===== src/rtl/usb_rx_rcu.sv =====
// Receive control unit for the USB 1.1 full-speed receiver: sequences one packet
// through SYNC/PID checks, byte storage and end-of-packet, with Moore-decoded outputs.
module usb_rx_rcu #(
    parameter logic [7:0] SYNC_BYTE = 8'h80,
    parameter int         MAX_BYTES = 64
) (
    input  logic       i_clk,
    input  logic       i_rst,
    input  logic       i_d_edge,
    input  logic       i_eop,
    input  logic       i_shift_enable,
    input  logic       i_byte_received,
    input  logic [7:0] i_rcv_data,
    output logic       o_rcving,
    output logic       o_w_enable,
    output logic       o_r_error,
    output logic       o_pkt_done,
    output logic [6:0] o_byte_cnt
);

    localparam logic [6:0] MAX_CNT = 7'(MAX_BYTES);

    typedef enum logic [3:0] {
        IDLE, WAIT_SYNC, CHECK_SYNC, WAIT_PID, CHECK_PID, STORE,
        RCV_BYTE, DONE, EOP_WAIT, ERR_EOP, ERR_IDLE
    } state_t;

    state_t     r_state, w_next;
    logic [2:0] r_bit_cnt;
    logic [6:0] r_byte_cnt;
    logic       w_enter_sync;

    always_ff @(posedge i_clk) begin
        if (i_rst) r_state <= IDLE;
        else       r_state <= w_next;
    end

    always_comb begin
        w_next = r_state;
        case (r_state)
            IDLE:       if (i_d_edge) w_next = WAIT_SYNC;
            WAIT_SYNC:  if (i_byte_received) w_next = CHECK_SYNC;
                        else if (i_eop)      w_next = ERR_EOP;
            CHECK_SYNC: w_next = (i_rcv_data == SYNC_BYTE) ? WAIT_PID : ERR_EOP;
            WAIT_PID:   if (i_byte_received) w_next = CHECK_PID;
                        else if (i_eop)      w_next = ERR_EOP;
            CHECK_PID:  w_next = (i_rcv_data[7:4] == ~i_rcv_data[3:0]) ? STORE : ERR_EOP;
            STORE:      w_next = RCV_BYTE;
            RCV_BYTE:   if (i_byte_received)
                            w_next = (r_byte_cnt < MAX_CNT) ? STORE : ERR_EOP;
                        // SE0 mid-byte means a truncated byte, not a clean end
                        else if (i_eop)
                            w_next = (r_bit_cnt == 3'd0) ? DONE : ERR_EOP;
            DONE:       w_next = EOP_WAIT;
            EOP_WAIT:   if (!i_eop) w_next = IDLE;
            ERR_EOP:    if (!i_eop) w_next = ERR_IDLE;
            ERR_IDLE:   if (i_d_edge) w_next = WAIT_SYNC;
            default:    w_next = IDLE;
        endcase
    end

    assign w_enter_sync = (w_next == WAIT_SYNC) && (r_state != WAIT_SYNC);

    always_ff @(posedge i_clk) begin
        if (i_rst || i_byte_received || w_enter_sync)
            r_bit_cnt <= 3'd0;
        else if (r_state == RCV_BYTE && i_shift_enable && !i_eop)
            r_bit_cnt <= r_bit_cnt + 3'd1;
    end

    always_ff @(posedge i_clk) begin
        if (i_rst || w_enter_sync) r_byte_cnt <= 7'd0;
        else if (r_state == STORE) r_byte_cnt <= r_byte_cnt + 7'd1;
    end

    assign o_rcving   = (r_state != IDLE) && (r_state != ERR_IDLE);
    assign o_r_error  = (r_state == ERR_EOP) || (r_state == ERR_IDLE);
    assign o_w_enable = (r_state == STORE);
    assign o_pkt_done = (r_state == DONE);
    assign o_byte_cnt = r_byte_cnt;

endmodule

===== config.mk =====
export PLATFORM = ihp-sg13g2
export DESIGN_NAME = usb_rx_rcu
export DESIGN_NICKNAME = d
export VERILOG_FILES = /design/src/rtl/usb_rx_rcu.sv
export SDC_FILE = /design/constraint.sdc
export NUM_CORES = 1
export LEC_CHECK = 0
export ABC_AREA = 0
export BUFFER_PORTS_ARGS = -buffer_cell sg13g2_buf_2
export CORE_UTILIZATION = 40
export DETAILED_ROUTE_END_ITERATION = 6
export PLACE_DENSITY = 0.58
export SYNTH_ARGS = -nofsm -noshare
export SYNTH_HDL_FRONTEND = slang
export SYNTH_SLANG_ARGS = --single-unit

===== constraint.sdc =====
create_clock -name i_clk -period 1.6 [get_ports i_clk]
set_clock_uncertainty 0.15 [all_clocks]
set_input_delay 0.4 -clock i_clk [delete_from_list [all_inputs] [get_ports i_clk]]
set_output_delay 0.4 -clock i_clk [all_outputs]
set_load 0.05 [all_outputs]

==> results.md, run 1 <==
Status:
- The flow ran to the end, and the final reports show no timing, DRC or antenna violations.

Logic synthesis:
- The post-synthesis area per instance is 15.5 um2.
- After synthesis the cells add up to 1920 um2.
- The number of synthesized register bits is 14.
- Among all flip-flop cells after synthesis, the most frequent one is sg13g2_dfrbpq_1.
- Of all cell types, the one taking the most synthesized area is sg13g2_dfrbpq_1.
- The total number of yosys warnings is 1.
- Counting instances in the post-synthesis netlist gives the leading cell types as sg13g2_dfrbpq_1, sg13g2_nor2_1, sg13g2_xor2_1, sg13g2_a21oi_1.
- The most used standard cell by instance count after synthesis is sg13g2_dfrbpq_1.
- The portion of synthesized cell area occupied by the leading cell type is 0.358.
- In this run, distinct cell masters in the synthesized netlist total 32.
- Of the synthesized area, sequential elements account for 0.358.
- Ranked by total cell area, the synthesized netlist is headed by sg13g2_dfrbpq_1, sg13g2_xor2_1, sg13g2_nor2_1, sg13g2_a21oi_1, sg13g2_mux2_1.
- Counting every instance in the synthesized netlist gives 124.

Cells and area:
- The number of nets in the layout is 181.
- In the final layout, the share of cells above drive strength 1 is 0.236.
- The repair_antennas step left the layout with diodes totalling 0.
- The area growth from synthesis to layout is 13.5%.
- The utilization after layout is 0.493.

Timing:
- The final number of hold-violating endpoints is 0.
- The worst hold-check slack is 0.215 ns.
- The number of max-fanout violations in the final report is 0.
- Timing would allow up to 0.664 GHz.
- The final critical path time including I/O delays and setup is 1.50 ns.
- The worst max-slew margin expressed relative to the limit is 0.909.
- The total count of max-transition violations in the final report is 0.
- The total negative slack for setup checks is 0 ns.
- The fraction of the cycle the final worst path needs is 0.941.
- Setup repair after global routing left no endpoint under its margin.
- The number of setup violations in the final report is 0.
- For the pin with the worst max-slew slack, the measured transition is 0.227 ns.
- The smallest setup slack after layout is 0.0951 ns.

Setup path:
- STA classifies the critical path startpoint as a register.
- The critical path is of the register to primary output type.
- The maximum fanout count along the critical path is 6.
- For the worst setup path, the data arrival time is 0.95 ns.
- STA puts the critical path data required time at 1.05 ns.
- STA classifies the critical path endpoint as a primary output.

Global route:
- The number of global-route vias before repair is 955.
- The residual overflow from global routing is 0.
- The first global-routing pass estimated 5700 um of wire.
- The overall routing resource usage is 0.0477.
- Entering global routing, the biggest net connects 9 pins.
- The initial antenna violation count is 0.

Floorplan:
- The region available for standard cell placement spans 4410 um2.
- The floorplan has 17 rows.
- During tapcell insertion the tool placed 0 well taps.
- The die footprint is 10,900 um2.
- In this run the horizontal extent of the chip is 104 um.
- The floorplan die height is 104 um.
- The effective utilization at floorplan is 0.434.
- 25 I/O pins were placed.

Placement:
- The count of input and output buffers is 24.
- Summed over all nets, the half-perimeter wirelength after detailed placement is 2930 um.
- Timing analysis after detailed placement gives a worst setup slack of 0.198 ns.
- The global placement routability congestion is 0.463.

Detailed routing:
- The sum of routed wire segments on Metal2 is 1990 um.
- The detailed router used layers up to and including Metal4.
- The total via count in the routed design is 926.
- The number of remaining DRC errors is 0.
- After detailed routing, the Metal3 layer carries 1470 um of wire.
- The number of DRC markers after the initial detailed-route iteration is 47.
- The first detailed-routing pass took 4 iterations.
- The wire length reported by the detailed router is 3520 um.
- The average wire length per cell after detail routing is 21.3 um.
- The routed design uses 64 um of Metal4 wire.
- The detail route stage leaves a number of antenna-violating nets equal to 0.
- The via-per-instance ratio is 5.61.

Power and ir drop:
- The leakage dissipation is 0.146 uW.
- The highest ir drop seen on vdd is 1.52 mV.
- The power density of the placed cells is 318 nW/um2.

Clock network:
- In this run the post-CTS setup repair buffer count came out at 0.
- The maximum clock path buffer count is 2.
- The CTS root buffer is sg13g2_buf_2.
- The number of clock buffers added by TritonCTS is 3.
- TritonCTS built the clock tree.
- For the worst-skew pair, the clock arrives at the later sink with an insertion delay of 0.17 ns.
- The clock-pin slew on the worst setup and hold paths is 0.08 ns.
- The clock drives 14 sinks.
- The number of H-tree levels is 1.

Job:
- Across the run, the number of max-cap violations was 0.

Hold path:
- The type of the tightest min-delay check is register to register.
## cell families (layout without fill, tap and decap cells)
group,Yosys count,in the layout,share of synthesized area
and+or+nand+nor,61,61,0.315
DFF,14,14,0.358
other,1,14,0.00379
xor gates and xnor gates,14,14,0.106
buffers and inverters,14,42,0.0975
muxes,4,4,0.0379
AOI/OAI and AO/OA,16,16,0.0814
## cell type report
cell class / count / area [um2]
clock buffer: 3 / 27.2
timing repair buffer: 32 / 278
multi-input combinational: 95 / 1040
inverter: 7 / 38.1
fill: 279 / 2240
sequential: 14 / 689
tie: 14 / 102
## through the flow
| step | total power [uW] | instance area (um2) | instances |
|---|---|---|---|
| after floorplan | 576 | 2010 | 137 |
| final | 693 | 2180 | 165 |
| after detailed placement | 594 | 2140 | 162 |
| after global placement | 593 | 2140 | 162 |
| after CTS | 697 | 2170 | 165 |
| after global routing | 725 | 2180 | 165 |
## flip-flops by register name (all words and copies together), names as in the netlist
signal	flops
o_byte_cnt	7
r_bit_cnt	3
r_state	4
## cell usage in the layout (no fill, tap or decap), drive strengths merged
cell,count
a22oi,3
a221oi,1
dfrbpq,14
and2,1
or4,2
or2,1
and3,2
xor2,11
tiehi,14
inv,7
nor4,5
nand2b,6
nand2,5
nor2,15
buf,35
nand3,5
xnor2,3
a21oi,9
nor3,6
and4,1
mux2,4
nor2b,8
o21ai,3
nand4,4
## where the power goes
part           internal, uW  switching [uW]
combinational          45.5            57.9
clock                  37.9            68.2
sequential              476            6.96
total                   559             133
## final timing paths
path,start,to,slack (ns),cells past startpoint
worst max-delay path,r_state[2],o_pkt_done,0.1,3
worst min-delay path,o_byte_cnt[4],o_byte_cnt[4],0.21,2
worst max register to register,r_state[0],r_state[1],0.31,6
worst min register to register,o_byte_cnt[4],o_byte_cnt[4],0.21,2
## worst max-delay path, stage by stage (launching register included)
cell and delay (ns):
sg13g2_dfrbpq_1 0.27, sg13g2_nor2b_1 0.19, sg13g2_and3_1 0.17, sg13g2_buf_2 0.15
## routing by layer
layer   GRT usage  vias up
Metal5          0        -
Metal4          0        0
Metal3     0.0727       13
Metal2      0.125      407
Metal1          -      506
## timing repair
action	4_1_cts	5_1_grt
hold buffers	0	0
resized for setup	0	3
endpoints found under the setup margin	0	2
No activity file was read; power rests on OpenSTA's default activity.
==> run 2: changes to the inputs <==
==> constraint.sdc (replaced) <==
create_clock -name i_clk -period 1.75 [get_ports i_clk]
set_clock_uncertainty 0.15 [all_clocks]
set_input_delay 0.4375 -clock i_clk [delete_from_list [all_inputs] [get_ports i_clk]]
set_output_delay 0.4375 -clock i_clk [all_outputs]
set_load 0.05 [all_outputs]
==> results.md, run 2 (same netlist as run 1, synthesis figures left out) <==
Setup path:
- The maximum fanout count along the critical path is 7 (was 6).
- The family with the most delay on the worst path is simple AND/OR/NAND/NOR gates (unchanged).
- The slowest stage cell on the critical path is sg13g2_dfrbpq_1 (unchanged).
- The sort of element at the end of the critical path is a primary output (unchanged).
- The startpoint of the worst setup timing path is r_state[3] (was r_state[2]).
- The worst-case reg-to-reg path depth came to 7 (was 6).
- The reg-to-reg startpoint is r_state[3] (was r_state[0]).
- The launching element type of the critical path is a register (unchanged).
- The worst path buffer plus inverter count is 2 (was 1).
- The required time reported for the critical path endpoint is 1.16 ns (was 1.05 ns).
- The data arrival time of the critical path is 1.01 ns (was 0.95 ns).
- The kind of critical path is register to primary output (unchanged).
- The peak per-stage delay on the critical path was 0.26 ns (was 0.27 ns).
- CP Cell Sequence: buf_1 > nor2b_1 > and3_1 > buf_2 (was nor2b_1 > and3_1 > buf_2).
- The critical path depth in cells is 4 (was 3).

Floorplan:
- The well-tap cell count is 0 (unchanged).
- The die footprint was 10,900 um2 (unchanged).
- The floorplan die height is 104 um (unchanged).
- The number of cell rows came to 17 (unchanged).
- The floorplan core area is 4410 um2 (unchanged).
- The die span in x is 104 um (unchanged).
- The effective utilization at floorplan came to 0.434 (unchanged).
- The count of boundary I/O pins was 25 (unchanged).

Clock network:
- The clock-pin slew on the worst setup and hold paths came to 0.08 ns (about the same).
- The number of buffers inserted during clock tree synthesis is 3 (unchanged).
- The clock latency at the later pin of the worst-skew pair is 0.18 ns (was 0.17 ns).
- The number of H-tree levels was 1 (unchanged).
- The clock tree from TritonCTS is built (unchanged).
- The CTS root buffer is sg13g2_buf_2 (unchanged).
- The maximum clock path buffer count is 2 (unchanged).
- The CTS sink count came to 14 (unchanged).

Detailed routing:
- The Metal3 wire length is 1420 um (was 1470 um).
- The number of remaining DRC errors came to 0 (unchanged).
- The average wire length per cell after detail routing is 21.9 um (was 21.3 um).
- The number of nets with antenna violations after detailed routing is 0 (unchanged).
- The sum of routed wire segments on Metal2 is 2110 um (was 1990 um).
- The length of routed Metal4 wiring is 78 um (was 64 um).
- The wire length reported by the detailed router came to 3610 um (was 3520 um).
- The via-per-instance ratio is 5.47 (was 5.61).
- The total via count in the routed design came to 903 (was 926).
- The number of iterations in the first detailed-routing pass came to 4 (unchanged).
- The number of DRC markers after the initial detailed-route iteration is 88 (was 47).

Hold path:
- The type of the tightest min-delay check was register to register (unchanged).
- The depth of the worst hold-timing path came to 2 (unchanged).
- The startpoint of the lowest-slack hold path is o_byte_cnt[4] (unchanged).

Cells and area:
- Commonest cells after routing, fill and taps aside: sg13g2_buf_2, sg13g2_dfrbpq_1, sg13g2_tiehi (was sg13g2_buf_2, sg13g2_tiehi, sg13g2_nor2_1).
- The share of final-layout standard cells stronger than drive strength 1 is 0.218 (was 0.236).
- The number of filler cells placed in the layout is 282 (was 279).
- The area growth from synthesis to layout is 13.3% (was 13.5%).
- The flip-flop count of the largest register after layout is 7 (unchanged).
- The final antenna diode count came to 0 (unchanged).
- The multi-input logic area came to 1040 um2 (unchanged).
- The sequential cell area is 686 um2 (was 689 um2).
- The number of nets in the layout is 181 (unchanged).
- The area of all placed cells without fillers is 2170 um2 (was 2180 um2).
- The leading cell type in the layout, fill and taps excluded is sg13g2_buf_2 (unchanged).

Timing:
- The total count of max-transition violations in the final report is 0 (unchanged).
- The number of max-fanout violations in the final report was 0 (unchanged).
- The number of setup violations in the final report is 0 (unchanged).
- The total negative slack for setup checks was 0 ns (unchanged).
- The worst max-slew margin expressed relative to the limit was 0.913 (was 0.909).
- The smallest setup slack after layout is 0.155 ns (was 0.0951 ns).
- The slew of the pin with the lowest slew margin is 0.219 ns (was 0.227 ns).
- Dividing the final minimum period by the clock period gives 0.911.
- The final number of hold-violating endpoints is 0 (unchanged).
- Unrepaired setup endpoints after global routing: false (unchanged).
- The final critical path time including I/O delays and setup is 1.59 ns.
- The top achievable clock speed is 0.627 GHz.

Job:
- The number of max-capacitance violations reported is 0 (unchanged).

Power and ir drop:
- The power density of the placed cells is 292 nW/um2 (was 318 nW/um2).
- The leakage dissipation was 0.144 uW (was 0.146 uW).
- The highest ir drop seen on vdd was 4.20 mV (was 1.52 mV).

Global route:
- The residual overflow from global routing is 0 (unchanged).
- The maximum number of pins on one net before global-route repair is 9 (unchanged).
- The wire length of the first global-routing pass is 5990 um (was 5700 um).
- The initial antenna violation count is 0 (unchanged).
- The overall routing resource usage is 0.0500 (was 0.0477).
- The number of global-route vias before repair was 960 (was 955).

Status:
- Result of the run: completed (unchanged).

Placement:
- The global placement routability congestion is 0.459 (was 0.463).
- The placed standard-cell area is 2140 um2 (about the same).
- The half-perimeter wire length of the detailed placement result came to 2940 um (was 2930 um).
- The count of input and output buffers is 24 (unchanged).
- The pre-CTS setup slack is 0.294 ns (was 0.198 ns).
run 2: cell types whose count changed in the layout (fill, tap and decap cells not counted):
cell and change:
sg13g2_dfrbpq_1 +2, sg13g2_dfrbpq_2 -2, sg13g2_buf_1 +1, sg13g2_buf_2 -1
run 2: stage by stage:
| stage | utilization | hold WS (ns) | total power, uW | instances |
|---|---|---|---|---|
| floorplan | - | 0.172 | 527 | 137 |
| global placement | 0.485 | 0.185 | 541 | 162 |
| detailed placement | 0.485 | 0.187 | 542 | 162 |
| CTS | 0.491 | 0.216 | 638 | 165 |
| global route | 0.492 | 0.236 | 662 | 165 |
| finish | 0.492 | 0.213 | 634 | 165 |
run 2: worst min-delay path, stage by stage, from the launching register on:
cell and delay [ns]:
sg13g2_dfrbpq_1 0.23, sg13g2_xnor2_1 0.09, sg13g2_nor2_1 0.03
run 2: path summary, 6_finish.rpt:
check	end	slack [ns]
hold / removal	o_byte_cnt[4]	0.21
setup reg to reg	o_byte_cnt[3]	0.36
hold reg to reg	o_byte_cnt[4]	0.21
setup / recovery	o_pkt_done	0.16
run 2: layout make-up:
type                            instances  area share
Inverter                                7      0.0176
Multi-Input combinational cell         95       0.480
Tie cell                               14      0.0468
Sequential cell                        14       0.316
Timing Repair Buffer                   32       0.127
Clock buffer                            3      0.0125
run 2: what timing repair did:
item | 4_1_cts | 5_1_grt
gates resized for setup | 0 | 1
endpoints found under the hold margin | 0 | 0
setup endpoints to repair | 0 | 1
hold buffers | 0 | 0
setup buffers | 0 | 0
run 2: per-layer routing:
layer | share of wire | vias up | GRT usage
Metal1 | - | 502 | -
Metal2 | 0.59 | 386 | 0.133
Metal3 | 0.39 | 15 | 0.0740
Metal4 | 0.022 | 0 | 0
Metal5 | 0 | - | 0
run 2: power breakdown:
group          switching, uW  internal (uW)  total, uW
Sequential              6.27            434        440
Clock                   64.7           34.7       99.5
Combinational           52.8           41.1       93.9
Total                    124            510        634
==> run 3: changes to the inputs <==
--- a/config.mk
+++ b/config.mk
@@ -10,6 +10,7 @@
 export CORE_UTILIZATION = 40
 export DETAILED_ROUTE_END_ITERATION = 6
 export PLACE_DENSITY = 0.58
+export SETUP_SLACK_MARGIN = 0.4
 export SYNTH_ARGS = -nofsm -noshare
 export SYNTH_HDL_FRONTEND = slang
 export SYNTH_SLANG_ARGS = --single-unit
==> results.md, run 3 (same netlist as run 1, synthesis figures left out) <==
Status:
- Result of the run: completed (unchanged).

Detailed routing:
- The number of remaining DRC errors was 0 (unchanged).
- The number of iterations in the first detailed-routing pass is 4 (unchanged).
- The number of DRC markers after the initial detailed-route iteration is 132 (was 88).
- The wire length reported by the detailed router was 3970 um (was 3610 um).
- The via-per-instance ratio is 5.45 (was 5.47).
- The average wire length per cell after detail routing came to 22.1 um (was 21.9 um).
- The number of nets with antenna violations after detailed routing is 0 (unchanged).
- The Metal3 wire length is 1510 um (was 1420 um).
- The total via count in the routed design is 981 (was 903).
- The length of routed Metal4 wiring is 68 um (was 78 um).
- The sum of routed wire segments on Metal2 is 2390 um (was 2110 um).

Timing:
- The final critical path time including I/O delays and setup is 1.43 ns (was 1.59 ns).
- The total negative slack for setup checks came to 0 ns (unchanged).
- The number of max-fanout violations in the final report was 0 (unchanged).
- The worst max-slew margin expressed relative to the limit came to 0.922 (was 0.913).
- The top achievable clock speed is 0.697 GHz (was 0.627 GHz).
- The slew of the pin with the lowest slew margin is 0.196 ns (was 0.219 ns).
- The number of setup violations in the final report is 0 (unchanged).
- Unrepaired setup endpoints after global routing: true (was false).
- The fraction of the cycle the final worst path needs came to 0.820 (was 0.911).
- The final number of hold-violating endpoints came to 0 (unchanged).
- The total count of max-transition violations in the final report is 0 (unchanged).

Job:
- The number of max-capacitance violations reported was 0 (unchanged).

Cells and area:
- The number of nets in the layout is 196 (was 181).
- Commonest cells after routing, fill and taps aside: sg13g2_buf_2, sg13g2_buf_1, sg13g2_tiehi (was sg13g2_buf_2, sg13g2_dfrbpq_1, sg13g2_tiehi).
- The share of final-layout standard cells stronger than drive strength 1 is 0.300 (was 0.218).
- The post-route non-filler standard cell count came to 180 (was 165).
- The area growth from synthesis to layout is 28.1% (was 13.3%).
- The flip-flop count of the largest register after layout is 7 (unchanged).
- The final antenna diode count came to 0 (unchanged).
- The leading cell type in the layout, fill and taps excluded is sg13g2_buf_2 (unchanged).

Power and ir drop:
- The switching power of the nets is 130 uW (was 124 uW).
- The proportion of power drawn by combinational gates is 0.181 (was 0.148).
- The power density of the placed cells is 269 nW/um2 (was 292 nW/um2).
- The switching part of the total is 0.197 (was 0.195).
- The leakage dissipation is 0.131 uW (was 0.144 uW).
- The internal power contribution is 531 uW (was 510 uW).
- The relative contribution of sequential cells to total power came to 0.671 (was 0.695).
- The clock network fraction of design power is 0.148 (was 0.157).
- The highest ir drop seen on vdd is 2.91 mV (was 4.20 mV).

Placement:
- The cell total after placement was 162 (unchanged).
- The global placement routability congestion is 0.459 (unchanged).
- The half-perimeter wire length of the detailed placement result is 2940 um (unchanged).
- The count of input and output buffers is 24 (unchanged).

Floorplan:
- The effective utilization at floorplan is 0.434 (unchanged).
- The well-tap cell count was 0 (unchanged).
- The floorplan die height is 104 um (unchanged).
- The die span in x came to 104 um (unchanged).
- The die footprint is 10,900 um2 (unchanged).
- The floorplan core area is 4410 um2 (unchanged).
- The number of cell rows came to 17 (unchanged).
- The count of boundary I/O pins is 25 (unchanged).

Global route:
- The overall routing resource usage is 0.0545 (was 0.0500).
- The initial antenna violation count was 0 (unchanged).
- The residual overflow from global routing came to 0 (unchanged).
- The number of global-route vias before repair is 1,005 (was 960).
- The maximum number of pins on one net before global-route repair is 9 (unchanged).
- The wire length of the first global-routing pass is 6510 um (was 5990 um).

Setup path:
- CP Cell Sequence: buf_8 > nand2b_2 > nor2_2 > buf_8 (was buf_1 > nor2b_1 > and3_1 > buf_2).
- The peak per-stage delay on the critical path was 0.25 ns (was 0.26 ns).
- The maximum fanout count along the critical path is 6 (was 7).
- The required time reported for the critical path endpoint is 1.16 ns (about the same).
- The cell that appears most often on the critical path is sg13g2_buf_8.
- The family with the most delay on the worst path is flip-flops (was simple AND/OR/NAND/NOR gates).
- The worst path buffer plus inverter count came to 2 (unchanged).
- The kind of critical path is register to primary output (unchanged).
- The reg-to-reg startpoint is r_state[3] (unchanged).
- The launching element type of the critical path is a register (unchanged).
- The worst-case reg-to-reg path depth is 7 (unchanged).
- The sort of element at the end of the critical path is a primary output (unchanged).
- The slowest stage cell on the critical path is sg13g2_dfrbpq_2 (was sg13g2_dfrbpq_1).
- The data arrival time of the critical path was 0.85 ns (was 1.01 ns).
- The internal reg-to-reg setup slack is 0.44 ns (was 0.36 ns).
- The terminus of the critical flop-to-flop path is r_bit_cnt[2] (was o_byte_cnt[3]).

Hold path:
- The type of the tightest min-delay check is register to register (unchanged).
- The depth of the worst hold-timing path is 2 (unchanged).
- The startpoint of the lowest-slack hold path is o_byte_cnt[4] (unchanged).
- The endpoint of the worst hold-timing path is o_byte_cnt[4] (unchanged).

Clock network:
- The clock latency at the later pin of the worst-skew pair is 0.18 ns (about the same).
- The number of H-tree levels is 1 (unchanged).
- The clock-pin slew on the worst setup and hold paths is 0.08 ns (about the same).
- The maximum clock path buffer count is 2 (unchanged).
- The clock tree from TritonCTS is built (unchanged).
- The CTS root buffer is sg13g2_buf_2 (unchanged).
- The number of buffers inserted during clock tree synthesis is 3 (unchanged).
- The CTS sink count is 14 (unchanged).
-- run 3: cell types whose count changed in the layout (fill, tap and decap cells not counted), moves of 3 or more --
cell / change
sg13g2_buf_1: +9
sg13g2_dfrbpq_1: -4
sg13g2_dfrbpq_2: +4
sg13g2_buf_8: +8
sg13g2_nor2b_2: +4
sg13g2_buf_2: -3
sg13g2_nor2b_1: -4
-- run 3: area by class of cell --
type	count	area (um2)
Fill cell	269	1960
Timing Repair Buffer	47	517
Inverter	7	38.1
Tie cell	14	102
Multi-Input combinational cell	95	1080
Sequential cell	14	693
Clock buffer	3	27.2
-- run 3: how the worst max path moves through the flow --
stage	start	to	slack, ns	cells after the start
finish	r_state[3]	o_w_enable	0.32	4
global route	r_state[3]	o_w_enable	0.24	4
CTS	r_state[1]	o_rcving	0.30	3
detailed placement	i_rcv_data[5]	r_state[1]	0.29	6
global placement	i_rcv_data[5]	r_state[1]	0.33	6
floorplan	r_state[1]	o_r_error	0.43	3
-- run 3: worst min-delay path, cell delays in order (launching register included) --
cell and delay, ns:
sg13g2_dfrbpq_1 0.23, sg13g2_xnor2_1 0.09, sg13g2_nor2_1 0.03
-- run 3: power by group through the flow --
stage | registers [uW] | clock network (uW) | logic (uW)
2_1_floorplan | 446 | 0 | 80.6
3_3_place_gp | 450 | 0 | 91.0
3_5_place_dp | 451 | 0 | 91.7
4_1_cts | 441 | 106 | 113
5_1_grt | 442 | 118 | 131
6_report | 443 | 98.0 | 119
-- run 3: metrics by stage --
step | worst slack [ns] | hold WS (ns) | instance area, um2 | utilization | total power [uW]
floorplan | 0.433 | 0.172 | 2010 | - | 527
global placement | 0.330 | 0.185 | 2140 | 0.485 | 541
detailed placement | 0.294 | 0.187 | 2140 | 0.485 | 542
CTS | 0.304 | 0.216 | 2360 | 0.536 | 660
global route | 0.236 | 0.239 | 2450 | 0.557 | 690
finish | 0.315 | 0.213 | 2450 | 0.557 | 661
-- run 3: metal layers --
layer,GRT usage,vias to the layer above,share of wire
Metal2,0.152,431,0.60
Metal3,0.0757,14,0.38
Metal1,-,536,-
Metal4,0,0,0.017
Metal5,0,-,0
-- run 3: repair_timing --
item,CTS,global route
setup buffers,11,4
gates resized for setup,21,12
hold buffers,0,0
pin swaps,6,9
setup endpoints to repair,12,13
endpoints found under the hold margin,0,0
